`config.mk`:
```
export PLATFORM = asap7
export DESIGN_NAME = temp_sample_proc
export DESIGN_NICKNAME = d
export VERILOG_FILES = /design/src/rtl/temp_sample_proc.sv
export SDC_FILE = /design/constraint.sdc
export NUM_CORES = 1
export LEC_CHECK = 0
export ABC_CLOCK_PERIOD_IN_PS = 2060
export BUFFER_PORTS_ARGS = -buffer_cell BUFx3_ASAP7_75t_R
export CAP_MARGIN = 20
export CORE_ASPECT_RATIO = 0.6
export CORE_MARGIN = 1.5
export CORE_UTILIZATION = 65
export CORNER = WC
export DETAILED_ROUTE_END_ITERATION = 8
export PLACE_DENSITY = 0.91
export SKIP_LAST_GASP = 1
export SYNTH_ARGS = -nofsm -noshare
export SYNTH_HDL_FRONTEND = slang
export SYNTH_SLANG_ARGS = --single-unit
```
`constraint.sdc`:
```
# times in ps, capacitances in fF
create_clock -name FAB_CCC_GL0 -period 2060 [get_ports FAB_CCC_GL0]
set_clock_uncertainty 5 [all_clocks]
set_input_delay 103 -clock FAB_CCC_GL0 [delete_from_list [all_inputs] [get_ports FAB_CCC_GL0]]
set_output_delay 103 -clock FAB_CCC_GL0 [all_outputs]
set_load 5 [all_outputs]
```
`src/rtl/temp_sample_proc.sv`:
```
// Temperature sample processor: assembles two-byte TMP102 reads into 12-bit
// signed samples, keeps a power-of-two moving average, a hysteresis alert,
// a sample counter, and flags out-of-order or stalled frames.
// Latency: sample outputs update 1 cycle after the LSB strobe. No back-pressure.
module temp_sample_proc #(
  parameter int AVG_LOG2    = 3,
  parameter int TIMEOUT_CYC = 50000
) (
  input  logic        FAB_CCC_GL0,
  input  logic        FAB_RESET,
  input  logic [7:0]  RX_DATA,
  input  logic        RX_VALID,
  input  logic        RX_FIRST,
  input  logic        RX_ABORT,
  input  logic [11:0] T_HIGH,
  input  logic [11:0] T_LOW,
  output logic [11:0] TEMP_RAW,
  output logic [11:0] TEMP_AVG,
  output logic        SAMPLE_VALID,
  output logic        AVG_VALID,
  output logic        ALERT,
  output logic        FRAME_ERR,
  output logic [15:0] SAMPLE_CNT
);

  localparam int WIN = 1 << AVG_LOG2;
  localparam int SW  = 12 + AVG_LOG2;
  localparam int TW  = $clog2(TIMEOUT_CYC + 1);

  typedef enum logic {WAIT_MSB, WAIT_LSB} state_t;

  state_t              state, state_nxt;
  logic [7:0]          msb;
  logic [TW-1:0]       tmo_cnt;
  logic                load_msb, commit, err_set, tmo_inc;
  logic [11:0]         sample;
  logic [11:0]         oldest;
  logic [11:0]         hist [WIN];
  logic [AVG_LOG2-1:0] wr_ptr;
  logic [AVG_LOG2:0]   fill_cnt;
  logic signed [SW-1:0] sum, sum_nxt;

  // Low nibble of the LSB byte carries no temperature information.
  assign sample  = {msb, RX_DATA[7:4]};
  assign oldest  = hist[wr_ptr];
  assign sum_nxt = sum + $signed({{AVG_LOG2{sample[11]}}, sample})
                       - $signed({{AVG_LOG2{oldest[11]}}, oldest});

  // Frame FSM: next state and control strobes; abort overrides everything.
  always_comb begin
    state_nxt = state;
    load_msb  = 1'b0;
    commit    = 1'b0;
    err_set   = 1'b0;
    tmo_inc   = 1'b0;
    if (RX_ABORT) begin
      state_nxt = WAIT_MSB;
    end else begin
      case (state)
        WAIT_MSB: begin
          if (RX_VALID) begin
            if (RX_FIRST) begin
              load_msb  = 1'b1;
              state_nxt = WAIT_LSB;
            end else begin
              err_set = 1'b1;
            end
          end
        end
        WAIT_LSB: begin
          if (RX_VALID) begin
            if (RX_FIRST) begin
              // Restarted frame: report it, but keep the newer MSB.
              err_set  = 1'b1;
              load_msb = 1'b1;
            end else begin
              commit    = 1'b1;
              state_nxt = WAIT_MSB;
            end
          end else if (tmo_cnt == TW'(TIMEOUT_CYC - 1)) begin
            err_set   = 1'b1;
            state_nxt = WAIT_MSB;
          end else begin
            tmo_inc = 1'b1;
          end
        end
        default: state_nxt = WAIT_MSB;
      endcase
    end
  end

  // Frame state, latched MSB and stall timer (cleared whenever not counting).
  always_ff @(posedge FAB_CCC_GL0 or posedge FAB_RESET) begin
    if (FAB_RESET) begin
      state     <= WAIT_MSB;
      msb       <= '0;
      tmo_cnt   <= '0;
      FRAME_ERR <= 1'b0;
    end else begin
      state     <= state_nxt;
      FRAME_ERR <= err_set;
      tmo_cnt   <= tmo_inc ? tmo_cnt + 1'b1 : '0;
      if (RX_ABORT)      msb <= '0;
      else if (load_msb) msb <= RX_DATA;
    end
  end

  // History ring: the oldest entry is replaced by each committed sample.
  always_ff @(posedge FAB_CCC_GL0 or posedge FAB_RESET) begin
    if (FAB_RESET) begin
      for (int i = 0; i < WIN; i++) hist[i] <= '0;
      wr_ptr <= '0;
    end else if (commit) begin
      hist[wr_ptr] <= sample;
      wr_ptr       <= wr_ptr + 1'b1;
    end
  end

  // Sample outputs, running average, fill tracking, counter and alert.
  always_ff @(posedge FAB_CCC_GL0 or posedge FAB_RESET) begin
    if (FAB_RESET) begin
      TEMP_RAW     <= '0;
      TEMP_AVG     <= '0;
      SAMPLE_VALID <= 1'b0;
      AVG_VALID    <= 1'b0;
      ALERT        <= 1'b0;
      SAMPLE_CNT   <= '0;
      sum          <= '0;
      fill_cnt     <= '0;
    end else begin
      SAMPLE_VALID <= commit;
      if (commit) begin
        TEMP_RAW   <= sample;
        // Top 12 bits of the sum are the arithmetic shift by AVG_LOG2.
        TEMP_AVG   <= sum_nxt[SW-1:AVG_LOG2];
        sum        <= sum_nxt;
        SAMPLE_CNT <= SAMPLE_CNT + 1'b1;
        if (fill_cnt != (AVG_LOG2 + 1)'(WIN)) fill_cnt <= fill_cnt + 1'b1;
        if (fill_cnt == (AVG_LOG2 + 1)'(WIN - 1)) AVG_VALID <= 1'b1;
        if ($signed(sample) > $signed(T_HIGH))     ALERT <= 1'b1;
        else if ($signed(sample) < $signed(T_LOW)) ALERT <= 1'b0;
      end
    end
  end

endmodule

```
`asap7_excerpts/config.mk`:
```
# From asap7/config.mk (excerpt)
# A value set with ?= is a default, which the design's own settings replace.
export DONT_USE_CELLS          = *x1p*_ASAP7* *xp*_ASAP7*
export DONT_USE_CELLS          += SDF* ICG*
export IO_PLACER_H             ?= M4
export IO_PLACER_V             ?= M5
export PLACE_DENSITY ?= 0.60
export MIN_ROUTING_LAYER       ?= M2
export MIN_CLK_ROUTING_LAYER   ?= M4
export MAX_ROUTING_LAYER       ?= M7
```
`asap7_excerpts/tech.lef`:
```
# From asap7/lef/asap7_tech_1x_201209.lef (excerpt)
LAYER M2
  TYPE ROUTING ;
  DIRECTION HORIZONTAL ;
  WIDTH 0.018 ;
  PITCH 0.045 0.036 ;
END M2
LAYER M3
  TYPE ROUTING ;
  DIRECTION VERTICAL ;
  PITCH 0.036 ;
  WIDTH 0.018 ;
END M3
LAYER M4
  TYPE ROUTING ;
  DIRECTION HORIZONTAL ;
  PITCH 0.048 ;
  WIDTH 0.024 ;
END M4
LAYER M5
  TYPE ROUTING ;
  DIRECTION VERTICAL ;
  PITCH 0.048 ;
  WIDTH 0.024 ;
END M5
LAYER M6
  TYPE ROUTING ;
  DIRECTION HORIZONTAL ;
  PITCH 0.064 ;
  WIDTH 0.032 ;
END M6
LAYER M7
  TYPE ROUTING ;
  DIRECTION VERTICAL ;
  PITCH 0.064 ;
  WIDTH 0.032 ;
  TYPE ROUTING ;
  DIRECTION VERTICAL ;
END M7
# From asap7/lef/asap7sc7p5t_28_R_1x_220121a.lef (excerpt)
SITE asap7sc7p5t
  CLASS CORE ;
  SIZE 0.054 BY 0.270 ;
END asap7sc7p5t
```
`asap7_excerpts/setRC.tcl`:
```
# From asap7/setRC.tcl (excerpt)
# Resistance in kohm and capacitance in fF, per um of wire. Final timing uses extracted values instead.
set_layer_rc -layer M2 -resistance 4.62311E-02 -capacitance 1.84542E-01
set_layer_rc -layer M3 -resistance 3.63251E-02 -capacitance 1.53955E-01
set_layer_rc -layer M4 -resistance 2.03083E-02 -capacitance 1.89434E-01
set_layer_rc -layer M5 -resistance 1.93005E-02 -capacitance 1.71593E-01
set_layer_rc -layer M6 -resistance 1.18619E-02 -capacitance 1.76146E-01
set_layer_rc -layer M7 -resistance 1.25311E-02 -capacitance 1.47030E-01
set_wire_rc -signal -resistance 3.23151E-02 -capacitance 1.73323E-01
set_wire_rc -clock -resistance 5.13971E-02 -capacitance 1.44549E-01
```
`asap7_excerpts/cells.lib`:
```
/* Parts of the Liberty data used for synthesis and timing (excerpt, values as in the source).
   Cells: for some kinds of gate, the type with the most instances after synthesis (run 1). Some
   cells of the worst setup path after layout (run 1) are included. Delay tables are given for some
   arcs of that path, cut to the rows and columns near its slews and loads. Where several tables fit
   an arc's edges, the slowest sets its delay; tables that set no delay on this path are left out.
   The other tables are samples, cut to their first index points. All files have the units and
   conditions of the first. Other cells, attributes and tables are omitted. */
/* asap7/lib/NLDM/asap7sc7p5t_AO_RVT_SS_nldm_211120.lib.gz */
library (asap7sc7p5t_AO_RVT_SS_nldm_211120) {
  delay_model : table_lookup;
  capacitive_load_unit (1,ff);
  leakage_power_unit : "1pW";
  time_unit : "1ps";
  voltage_unit : "1V";
  input_threshold_pct_fall : 50;
  input_threshold_pct_rise : 50;
  nom_temperature : 100;
  nom_voltage : 0.63;
  output_threshold_pct_fall : 50;
  output_threshold_pct_rise : 50;
  slew_lower_threshold_pct_fall : 10;
  slew_lower_threshold_pct_rise : 10;
  slew_upper_threshold_pct_fall : 90;
  slew_upper_threshold_pct_rise : 90;
  operating_conditions (PVT_0P63V_100C) {
    process : 1;
    temperature : 100;
    voltage : 0.63;
  }
  lu_table_template (delay_template_7x7_x1) {
    variable_1 : input_net_transition;
    variable_2 : total_output_net_capacitance;
  }
  cell (AO32x1_ASAP7_75t_R) {
    area : 0.11664;
    pin (Y) {
      direction : output;
      function : "(A1 * A2 * A3) + (B1 * B2)";
      timing () {
        related_pin : "A3";
        timing_sense : positive_unate;
        timing_type : combinational;
        when : "(A1 * A2 * B1 * !B2)";
        cell_fall (delay_template_7x7_x1) {
          index_1 ("20, 40, 80");
          index_2 ("1.44, 2.88");
          values ( \
            "53.771, 62.5539", \
            "58.8017, 67.57", \
            "68.22, 76.9669" \
          );
        }
      }
    }
    pin (A1) {
      direction : input;
      capacitance : 0.466978;
    }
    pin (A2) {
      direction : input;
      capacitance : 0.382854;
    }
    pin (A3) {
      direction : input;
      capacitance : 0.431154;
    }
    pin (B1) {
      direction : input;
      capacitance : 0.415392;
    }
    pin (B2) {
      direction : input;
      capacitance : 0.373094;
    }
  }
}
/* asap7/lib/NLDM/asap7sc7p5t_INVBUF_RVT_SS_nldm_220122.lib.gz */
library (asap7sc7p5t_INVBUF_RVT_SS_nldm_211120) {
  lu_table_template (delay_template_7x7_x1) {
    variable_1 : input_net_transition;
    variable_2 : total_output_net_capacitance;
  }
  cell (BUFx2_ASAP7_75t_R) {
    area : 0.0729;
    leakage_power () {
      value : 1885.9;
    }
    pin (Y) {
      direction : output;
      function : "A";
    }
    pin (A) {
      direction : input;
      capacitance : 0.5065;
    }
  }
  cell (INVx1_ASAP7_75t_R) {
    area : 0.04374;
    leakage_power () {
      value : 707.158;
    }
    pin (Y) {
      direction : output;
      function : "!A";
      timing () {
        related_pin : "A";
        timing_sense : negative_unate;
        timing_type : combinational;
        cell_rise (delay_template_7x7_x1) {
          index_1 ("40, 80, 160");
          index_2 ("2.88, 5.76");
          values ( \
            "36.9058, 55.3468", \
            "49.924, 70.5385", \
            "67.3146, 96.2208" \
          );
        }
      }
    }
    pin (A) {
      direction : input;
      capacitance : 0.578766;
    }
  }
}
/* asap7/lib/NLDM/asap7sc7p5t_OA_RVT_SS_nldm_211120.lib.gz */
library (asap7sc7p5t_OA_RVT_SS_nldm_211120) {
  lu_table_template (delay_template_7x7_x1) {
    variable_1 : input_net_transition;
    variable_2 : total_output_net_capacitance;
  }
  power_lut_template (power_template_7x7_x1) {
    variable_1 : input_transition_time;
    variable_2 : total_output_net_capacitance;
  }
  cell (OA211x2_ASAP7_75t_R) {
    area : 0.11664;
    pin (Y) {
      direction : output;
      function : "(A1 * B * C) + (A2 * B * C)";
      timing () {
        related_pin : "C";
        timing_sense : positive_unate;
        timing_type : combinational;
        when : "(A1 * A2 * B)";
        cell_fall (delay_template_7x7_x1) {
          index_1 ("80, 160, 320");
          index_2 ("1.44, 2.88");
          values ( \
            "82.7357, 88.9136", \
            "109.168, 115.834", \
            "146.833, 154.321" \
          );
        }
      }
    }
    pin (A1) {
      direction : input;
      capacitance : 0.452518;
    }
    pin (A2) {
      direction : input;
      capacitance : 0.481403;
    }
    pin (B) {
      direction : input;
      capacitance : 0.364942;
    }
    pin (C) {
      direction : input;
      capacitance : 0.375156;
    }
  }
  cell (OA21x2_ASAP7_75t_R) {
    area : 0.10206;
    leakage_power () {
      value : 2495.68;
    }
    pin (Y) {
      direction : output;
      function : "(A1 * B) + (A2 * B)";
      internal_power () {
        related_pin : "B";
        when : "(!A1 * A2)";
        rise_power (power_template_7x7_x1) {
          index_1 ("5, 10");
          index_2 ("1.44, 2.88, 5.76");
          values ( \
            "0.137654, 0.143701, 0.149335", \
            "0.135728, 0.141562, 0.147293" \
          );
        }
      }
    }
    pin (A1) {
      direction : input;
      capacitance : 0.513005;
    }
    pin (A2) {
      direction : input;
      capacitance : 0.542924;
    }
    pin (B) {
      direction : input;
      capacitance : 0.531608;
    }
  }
}
/* asap7/lib/NLDM/asap7sc7p5t_SEQ_RVT_SS_nldm_220123.lib */
library (asap7sc7p5t_SEQ_RVT_SS_nldm_220123) {
  power_lut_template (passive_power_template_7x1) {
    variable_1 : input_transition_time;
  }
  cell (DFFASRHQNx1_ASAP7_75t_R) {
    area : 0.37908;
    leakage_power () {
      value : 4004.39;
    }
    pin (QN) {
      direction : output;
      function : "IQN";
    }
    pin (CLK) {
      direction : input;
      capacitance : 0.433982;
      internal_power () {
        when : "(!D * !RESETN * !SETN * !QN)";
        rise_power (passive_power_template_7x1) {
          index_1 ("5, 10, 20");
          values ( \
            "0.212268, 0.210696, 0.208206" \
          );
        }
      }
    }
    pin (D) {
      direction : input;
      capacitance : 0.527811;
    }
    pin (RESETN) {
      direction : input;
      capacitance : 0.704025;
    }
    pin (SETN) {
      direction : input;
      capacitance : 1.02641;
    }
    ff (IQN,IQNN) {
      clear : "!SETN";
      clocked_on : "CLK";
      next_state : "!D";
      preset : "!RESETN";
    }
  }
}
/* asap7/lib/NLDM/asap7sc7p5t_SIMPLE_RVT_SS_nldm_211120.lib.gz */
library (asap7sc7p5t_SIMPLE_RVT_SS_nldm_211120) {
  lu_table_template (delay_template_7x7_x1) {
    variable_1 : input_net_transition;
    variable_2 : total_output_net_capacitance;
  }
  cell (FAx1_ASAP7_75t_R) {
    area : 0.20412;
    pin (CON) {
      direction : output;
      function : "(!A * !B) + (!A * !CI) + (!B * !CI)";
    }
    pin (SN) {
      direction : output;
      function : "(A * B * !CI) + (A * !B * CI) + (!A * B * CI) + (!A * !B * !CI)";
      timing () {
        related_pin : "CON";
        timing_sense : negative_unate;
        timing_type : combinational_fall;
        when : "(A * B * !CI)";
        cell_fall (delay_template_7x7_x1) {
          index_1 ("40, 80, 160");
          index_2 ("0.72, 1.44, 2.88");
          values ( \
            "24.0216, 30.1571, 40.2189", \
            "32.0357, 40.5144, 53.7964", \
            "42.3928, 54.2927, 72.6105" \
          );
        }
      }
    }
    pin (A) {
      direction : input;
      capacitance : 1.68142;
    }
    pin (B) {
      direction : input;
      capacitance : 1.83977;
    }
    pin (CI) {
      direction : input;
      capacitance : 1.3961;
    }
  }
  cell (NAND2x1_ASAP7_75t_R) {
    area : 0.08748;
    leakage_power () {
      value : 1019.9;
    }
    pin (Y) {
      direction : output;
      function : "(!A) + (!B)";
    }
    pin (A) {
      direction : input;
      capacitance : 0.924899;
    }
    pin (B) {
      direction : input;
      capacitance : 0.924444;
    }
  }
  cell (OR3x1_ASAP7_75t_R) {
    area : 0.08748;
    pin (Y) {
      direction : output;
      function : "(A) + (B) + (C)";
      timing () {
        related_pin : "B";
        timing_sense : positive_unate;
        timing_type : combinational;
        cell_fall (delay_template_7x7_x1) {
          index_1 ("5, 10, 20, 40, 80");
          index_2 ("0.72, 1.44, 2.88, 5.76");
          values ( \
            "42.4077, 47.9222, 56.9502, 72.4398", \
            "43.5176, 49.032, 58.0555, 73.559", \
            "45.6194, 51.1394, 60.1678, 75.676", \
            "49.9718, 55.5064, 64.4964, 80.0209", \
            "57.4705, 63.2275, 72.5394, 88.192" \
          );
        }
      }
    }
    pin (A) {
      direction : input;
      capacitance : 0.549179;
    }
    pin (B) {
      direction : input;
      capacitance : 0.510903;
    }
    pin (C) {
      direction : input;
      capacitance : 0.511424;
    }
  }
  cell (XNOR2x2_ASAP7_75t_R) {
    area : 0.16038;
    pin (Y) {
      direction : output;
      function : "(A * B) + (!A * !B)";
      timing () {
        related_pin : "A";
        timing_sense : negative_unate;
        timing_type : combinational;
        when : "!B";
        cell_fall (delay_template_7x7_x1) {
          index_1 ("40, 80");
          index_2 ("1.44, 2.88");
          values ( \
            "62.1239, 67.681", \
            "70.9354, 76.5282" \
          );
        }
      }
    }
    pin (A) {
      direction : input;
      capacitance : 0.902191;
    }
    pin (B) {
      direction : input;
      capacitance : 0.858791;
    }
  }
}
```
=== Use of the excerpt's cells after synthesis (run 1) ===
{| class="wikitable"
|+ Instances and area
! cell !! count !! area of all instances (µm²)
|-
| DFFASRHQNx1 || 175 || 66.339
|-
| NAND2x1 || 157 || 13.734
|-
| OA21x2 || 137 || 13.982
|-
| INVx1 || 120 || 5.249
|-
| BUFx2 || 71 || 5.176
|-
| OA211x2 || 49 || 5.715
|-
| OR3x1 || 44 || 3.849
|-
| XNOR2x2 || 29 || 4.651
|-
| FAx1 || 14 || 2.858
|-
| AO32x1 || 2 || 0.233
|-
| types not in the excerpt (27) || 235 || 25.675
|-
| all cells || 1033 || 147.462
|}

=== Slew, load and delay along the final worst setup path (run 1) ===
With extracted wires. A load is pins plus wire; the timer also models wire resistance, so a delay can differ from the table's value at that load.

* Path type: register -> register
* Launch clock arrival: 129.1 ps

{| class="wikitable"
|+ Arc by arc
! cell !! pins !! edge in and out !! input wire delay (ps) !! input transition (ps) !! load capacitance (fF) !! cell delay (ps)
|-
| DFFASRHQNx1 || CLK->QN || rise->rise || 0.0 || 24.8 || 0.60 || 81.3
|-
| BUFx5 || A->Y || rise->rise || 0.0 || 27.3 || 49.70 || 82.4
|-
| INVx1 || A->Y || rise->fall || 18.6 || 176.1 || 11.62 || 124.1
|-
| OA211x2 || C->Y || fall->fall || 1.9 || 150.6 || 0.71 || 102.7
|-
| OR3x1 || B->Y || fall->fall || 0.1 || 24.7 || 0.80 || 47.2
|-
| OA21x2 || B->Y || fall->fall || 0.1 || 21.0 || 1.62 || 31.2
|-
| FAx1 || CI->CON || fall->rise || 0.1 || 20.7 || 3.64 || 70.1
|-
| FAx1 || CON->SN || rise->fall || 0.0 || 136.1 || 0.63 || 37.9
|-
| INVx1 || A->Y || fall->rise || 0.0 || 46.4 || 3.75 || 44.5
|-
| FAx1 || CI->CON || rise->fall || 0.2 || 63.7 || 2.26 || 53.2
|-
| MAJx2 || C->Y || fall->fall || 0.3 || 66.8 || 0.93 || 54.8
|-
| MAJx2 || C->Y || fall->fall || 0.1 || 20.1 || 2.39 || 49.1
|-
| AND4x1 || B->Y || fall->fall || 0.3 || 26.8 || 0.55 || 28.2
|-
| OR3x1 || B->Y || fall->fall || 0.0 || 11.3 || 1.67 || 50.7
|-
| AO32x1 || A3->Y || fall->fall || 0.2 || 28.7 || 2.11 || 59.9
|-
| AOI21x1 || A2->Y || fall->rise || 0.3 || 32.8 || 2.27 || 31.9
|-
| XNOR2x2 || A->Y || rise->fall || 0.1 || 45.0 || 0.61 || 60.0
|-
| OA21x2 || A2->Y || fall->fall || 0.0 || 14.6 || 0.57 || 35.6
|}

* Arrival: 1196.3 ps
* Required time: 2172.6 ps
* Slack: 976.4 ps

==> results.ini, run 1 <==
[placed_design]
dp.cells = 1314
port_buffers = 80
pre_cts_ws_ps = 1006
dp_hpwl_mm = 2.190
gp_congestion = 0.6046

[grt]
use_m3 = 0.2227
grt_overflow = 0
busiest_layer = M2
grt.total_usage = 0.1155
grt_start_max_net_pins = 82
grtUsagem4 = 0.03912
grt_pass1_wl_mm = 4.852
grt_use_m2 = 0.2830
grt_pass1_vias = 9186

[clock_network]
cts_resized = 0
cts_setup_buffers = 0
hold_buffers = 5
clk_latency_ps = 130
clk_path_buf_depth = 2
cts_buffers = 17
clk_transition_reported_paths_ps = 25
cts_sinks = 175
cts_htree_levels = 4
clockRootBuffer = BUFx4
cts_tree = built

[finish]
fin_cells = 1351
utilization = 0.7565
nFillCells = 999
drive_gt1_frac = 0.3615
ff_latch_area_um2 = 66.34
nets = 1306
area_growth_pct = 12.77
multi_input_area_um2 = 70.65
num_antenna_cells = 0

[routing]
drc = 0
wl_per_cell_um = 2.309
via_count = 10460
wl_m3_mm = 1.481
firstDrtPassIters = 4
vias_per_cell = 7.743
initialDrtViolationCount = 290
wl_mm = 3.120
m4_length_um = 492
final_antenna_net_count = 0
m2Wirelength_mm = 1.051

[timing]
rsz0062_at_grt = false
fin_crit_sh = 0.5260
hold_violations = 0
fin_setup_tns_ps = 0
slew_viol_final = 0
fmax_mhz = 922.8
setup_ws_ps = 976.4
tightest_slew_ps = 250.4
timing.slew.headroom = 0.2175
setup_viol = 0
fin_crit_ps = 1084

[die]
die_h_um = 14.67
die_w_um = 22.44
die_area_um2 = 329.2
coreArea_um2 = 219.8
ios = 81
placementRows = 42
start_util = 0.6708

[synth]
syn_area_um2 = 147.5
netlist_instances = 1033
synth_seq_cells = 175
synth_xor_area_frac = 0.05557
avgSynthCellArea_um2 = 0.1428
synth_compound_area_frac = 0.1960
synth_comb_area_leader = compound AO/OA/AOI/OAI gates
synth-simple-area-share = 0.1949
yosys_warnings = 1
ys_seq_area_frac = 0.4499
synth-adder-area-share = 0.03273
synthDistinctLibCells = 37

[status]
status = finished, final reports clean

[critical_path]
crit_fanout = 62
cp.required_ps = 2173
rr_endpoint = TEMP_AVG[9]
arrival_ps = 1196
end_kind = flip-flop
cp-start-kind = flip-flop
worst-r2r-setup-slack_ps = 976
rr_startpoint = wr_ptr[0]
crit_type = reg -> reg
crit_start = wr_ptr[0]
ff2ff_path_depth = 16

[job]
maxCapViolCount = 0

[min_path]
hold_class = in -> async

[pwr]
pwr_density_cell_nw_per_um2 = 2622
leakage_nw = 1637
irDropWorstVdd_uv = 2238

per-stage QoR:
stage | hold WS, ps | instance area [um2] | power, W
after global routing | 7.523 | 166.3 | 0.0004505
after CTS | 1.049 | 166.2 | 0.0004337
after global placement | 76.42 | 160.5 | 0.0003639
after floorplan | 73.01 | 155.1 | 0.0003403
final | 9.614 | 166.3 | 0.0004360
after detailed placement | 76.69 | 160.5 | 0.0003678
worst max-delay path by stage:
stage	endpoint	cells past startpoint
after floorplan	ALERT	1
after global placement	TEMP_AVG[9]	16
after detailed placement	TEMP_AVG[9]	16
after CTS	TEMP_AVG[9]	16
after global routing	TEMP_AVG[9]	16
final	TEMP_AVG[9]	16
where the power goes:
group          internal, W   total, W  switching (W)
logic             0.000141   0.000264       0.000122
clock network    0.0000353  0.0000655      0.0000301
registers        0.0000918   0.000107      0.0000143
total             0.000268   0.000436       0.000166
placed cells by master, fill, tap and decap left out, drive strengths merged, types with 3 or more instances in the layout:
master,netlist,final
OAI21,18,18
OR4,4,4
NOR2,17,17
OR3,44,44
XNOR2,30,30
MAJ,15,15
AOI21,9,9
XOR2,21,21
TIEHI,1,175
AND2,28,28
AO21,24,24
AO221,3,3
INV,120,128
NAND2,157,157
BUF,71,122
OA21,137,137
OA211,49,49
FA,14,14
OA222,4,4
AO22,12,12
DFFASRHQN,175,175
AND5,3,3
AND4,5,5
AND3,25,25
OR2,35,35
OA22,3,3
layout make-up:
class / count / area share
sequential: 175 / 0.3989
timing repair buffer: 100 / 0.05146
clock buffer: 22 / 0.02543
tap: 84 / 0.01473
multi-input combinational: 666 / 0.4249
clock inverter: 9 / 0.006663
inverter: 120 / 0.03191
tie: 175 / 0.04603
kinds of logic (layout without fill, tap and decap cells):
group	Yosys count	count (layout)
adder cells (fa/ha/maj)	29	29
buffers and inverters	191	251
XOR/XNOR	51	51
flip-flops	175	175
other	1	175
AO/OA/AOI/OAI	264	264
AND/OR/NAND/NOR	322	322
synthesized netlist by cell type:
cell type	count	area share
AND2x2	28	0.017
AND3x1	24	0.014
AND3x2	1	0.00069
AND4x1	5	0.0035
AND5x1	3	0.0024
AO21x1	24	0.014
AO221x1	3	0.0030
AO222x2	1	0.0012
AO22x1	12	0.011
AO32x1	2	0.0016
AOI211x1	1	0.0012
AOI21x1	9	0.0071
BUFx2	71	0.035
DFFASRHQNx1	175	0.45
FAx1	14	0.019
INVx1	120	0.036
MAJx2	15	0.013
NAND2x1	157	0.093
NAND3x1	1	0.0011
NOR2x1	17	0.010
NOR3x1	1	0.0011
OA211x2	49	0.039
OA21x2	137	0.095
OA222x2	4	0.0047
OA22x2	3	0.0030
OA31x2	1	0.0015
OAI21x1	18	0.014
OR2x2	31	0.018
OR2x4	4	0.0032
OR3x1	44	0.026
OR4x1	4	0.0028
OR5x1	1	0.00079
OR5x2	1	0.00089
TIEHIx1	1	0.00030
XNOR2x1	1	0.0012
XNOR2x2	29	0.032
XOR2x2	21	0.023
state kept, by name (all words and copies together), names as in the netlist, 3 cells and up:
register    cells
SAMPLE_CNT     16
TEMP_AVG       12
TEMP_RAW       12
fill_cnt        4
hist           96
msb             8
sum             3
tmo_cnt        16
wr_ptr          3
worst max-delay path: stages (launching register included):
cell         delay, ps
DFFASRHQNx1         81
BUFx5               82
INVx1              124
OA211x2            103
OR3x1               47
OA21x2              31
FAx1               108
INVx1               45
FAx1                53
MAJx2               55
MAJx2               49
AND4x1              28
OR3x1               51
AO32x1              60
AOI21x1             32
XNOR2x2             60
OA21x2              36
per-layer routing:
layer	up-vias	share of wire
M1	3630	-
M2	5751	0.34
M3	980	0.47
M4	100	0.16
M5	0	0.030
M6	0	0
M7	-	0
Note: power is estimated with default switching activity, not from simulation.
==> run 2: changes to the inputs <==
--- a/config.mk
+++ b/config.mk
@@ -5,15 +5,15 @@
 export SDC_FILE = /design/constraint.sdc
 export NUM_CORES = 1
 export LEC_CHECK = 0
-export ABC_CLOCK_PERIOD_IN_PS = 2060
+export ABC_CLOCK_PERIOD_IN_PS = 1030
 export BUFFER_PORTS_ARGS = -buffer_cell BUFx3_ASAP7_75t_R
 export CAP_MARGIN = 20
 export CORE_ASPECT_RATIO = 0.6
 export CORE_MARGIN = 1.5
-export CORE_UTILIZATION = 65
+export CORE_UTILIZATION = 61
 export CORNER = WC
 export DETAILED_ROUTE_END_ITERATION = 8
-export PLACE_DENSITY = 0.91
+export PLACE_DENSITY = 0.86
 export SKIP_LAST_GASP = 1
 export SYNTH_ARGS = -nofsm -noshare
 export SYNTH_HDL_FRONTEND = slang
==> constraint.sdc (replaced) <==
# times in ps, capacitances in fF
create_clock -name FAB_CCC_GL0 -period 1030 [get_ports FAB_CCC_GL0]
set_clock_uncertainty 5 [all_clocks]
set_input_delay 51.5 -clock FAB_CCC_GL0 [delete_from_list [all_inputs] [get_ports FAB_CCC_GL0]]
set_output_delay 51.5 -clock FAB_CCC_GL0 [all_outputs]
set_load 5 [all_outputs]
==> results.ini, run 2 (synthesis results as in run 1) <==
[pwr]
power.switching_w = 0.0003341  ; +100%
pwr_density_cell_nw_per_um2 = 5153  ; +97%
power_frac_comb = 0.600  ; -0.005
pwr-share-seq = 0.247  ; +0.003
power.internal_w = 0.0005387  ; +100%
clkPwrFrac = 0.153  ; +0.003
leakage_nw = 1683  ; +2.8%
swShare = 0.3821  ; about the same
irDropWorstVdd_uv = 2956  ; +32%

[finish]
num_antenna_cells = 0  ; unchanged
final_cell_mix = DFFASRHQNx1, TIEHIx1, NAND2x1
multi_input_area_um2 = 70.65  ; unchanged
fin_cells = 1388  ; +2.7%
reg_top3 = hist (96), SAMPLE_CNT (16), tmo_cnt (16)
largest_register = hist
nFillCells = 1093  ; +9.4%
ff_latch_area_um2 = 66.34  ; unchanged
drive_gt1_frac = 0.3777  ; +0.01621
stdcell_area_um2 = 169.7  ; +2.0%
nets = 1339  ; +2.5%
largest_reg_flops = 96  ; unchanged
area_growth_pct = 15.07
utilization = 0.7129  ; -0.04353

[routing]
firstDrtPassIters = 6  ; +2
via_count = 10570  ; +1.1%
final_antenna_net_count = 0  ; unchanged
initialDrtViolationCount = 250  ; -14%
wl_mm = 3.225  ; +3.4%
wl_per_cell_um = 2.323  ; +0.61%
vias_per_cell = 7.617  ; -1.6%
drc = 0  ; unchanged

[clock_network]
clk_latency_ps = 131  ; +2 ps
cts_htree_levels = 4  ; unchanged
hold_buffers = 34  ; +29
cts_setup_buffers = 0  ; unchanged
clk_path_buf_depth = 2  ; unchanged
clockRootBuffer = BUFx4
cts_resized = 0  ; unchanged
cts_tree = built
cts_buffers = 17  ; unchanged
cts_sinks = 175  ; unchanged
clk_transition_reported_paths_ps = 26  ; about the same

[placed_design]
port_buffers = 80  ; unchanged
dp.cells = 1322  ; +0.61%
pre_cts_ws_ps = 108.4  ; -897.3 ps
gp_congestion = 0.5998  ; -0.79%
dp_hpwl_mm = 2.337  ; +6.7%
place_area_um2 = 161.1  ; +0.36%

[timing]
hold_violations = 0  ; unchanged
tightest_slew_ps = 302.4  ; +52.05 ps
slew_viol_final = 0  ; unchanged
fin_crit_ps = 941.7  ; -141.9 ps
setup_viol = 0  ; unchanged
setup_ws_ps = 88.25  ; -888.1 ps
timing.slew.headroom = 0.05484  ; -0.1627
fin_crit_sh = 0.9143  ; +0.3883
fin_setup_tns_ps = 0  ; unchanged
fmax_mhz = 1062  ; +15%
rsz0062_at_grt = false

[die]
start_util = 0.6196  ; -0.05120
die_area_um2 = 347.1  ; +5.4%
coreArea_um2 = 238.0  ; +8.3%
ios = 81  ; unchanged
die_w_um = 23.07  ; +2.8%
placementRows = 44  ; +4.8%
die_h_um = 15.04  ; +2.6%

[job]
maxCapViolCount = 0  ; unchanged

[critical_path]
arrival_ps = 1036  ; -161 ps
cp-start-kind = flip-flop
worst-r2r-setup-slack_ps = 88  ; -888 ps
crit_fanout = 54  ; -13%
end_kind = flip-flop
crit_type = reg -> reg
cp.required_ps = 1124  ; -1049 ps

[grt]
grtUsagem4 = 0.04988  ; +0.01076
grt_pass1_vias = 9302  ; +1.3%
busiest_layer = M2
grt.total_usage = 0.1140  ; -0.001491
grt_start_max_net_pins = 85  ; +3.7%
grt_overflow = 0  ; unchanged
grt_pass1_wl_mm = 5.033  ; +3.7%
grt_use_m2 = 0.2828  ; about the same
use_m3 = 0.2089  ; -0.01385

[status]
status = finished, final reports clean

[min_path]
hold_class = in -> reg

[run 2: path summary, 6_finish.rpt]
check                      cells after the start  startpoint      endpoint
max in group asynchronous                      5   FAB_RESET      hist[87]
max                                           14   wr_ptr[0]  TEMP_AVG[10]
min reg2reg                                    1   AVG_VALID     AVG_VALID
max reg2reg                                   14   wr_ptr[0]  TEMP_AVG[10]
min                                            4  RX_DATA[7]      hist[51]
min in group asynchronous                      4   FAB_RESET      hist[21]
[run 2: layout make-up]
type | count | share of cell area
clock buffers | 21 | 0.02432
clock inverters | 10 | 0.01117
inverters | 120 | 0.03128
multi-input cells | 666 | 0.4164
flip-flops and latches | 175 | 0.3910
well taps | 88 | 0.01512
tie cells | 175 | 0.04511
repair buffers | 133 | 0.06565
[run 2: per-layer routing]
layer | wire length (um) | share of wire | vias up
M4 | 558 | 0.17 | 99
M7 | 0 | 0 | -
M1 | - | - | 3696
M5 | 81 | 0.025 | 0
M6 | 0 | 0 | 0
M3 | 1483 | 0.46 | 1033
M2 | 1101 | 0.34 | 5744
[run 2: power by group through the flow]
stage / clock, W / sequential [W] / combinational (W)
after CTS: 0.000134 / 0.000215 / 0.000523
final: 0.000134 / 0.000216 / 0.000525
after floorplan: 0 / 0.000211 / 0.000468
after global placement: 0 / 0.000217 / 0.000512
after global routing: 0.000140 / 0.000217 / 0.000548
after detailed placement: 0 / 0.000218 / 0.000520
[run 2: critical path, stage by stage (launching register included)]
cell	delay, ps
DFFASRHQNx1	131
BUFx5	109
NAND2x1	26
OA211x2	62
OR3x1	49
NAND2x1	36
INVx1	36
FAx1	145
XOR2x2	87
AND3x1	46
AND3x1	40
INVx1	13
OA21x2	36
XNOR2x2	42
OA21x2	29
[run 2: per-stage QoR]
step                      total power [W]  hold WS (ps)
after floorplan                 0.0006791         35.44
after global placement          0.0007293         66.18
after detailed placement        0.0007378         66.44
after CTS                       0.0008724        0.6251
after global routing            0.0009052         5.753
final                           0.0008745         13.11
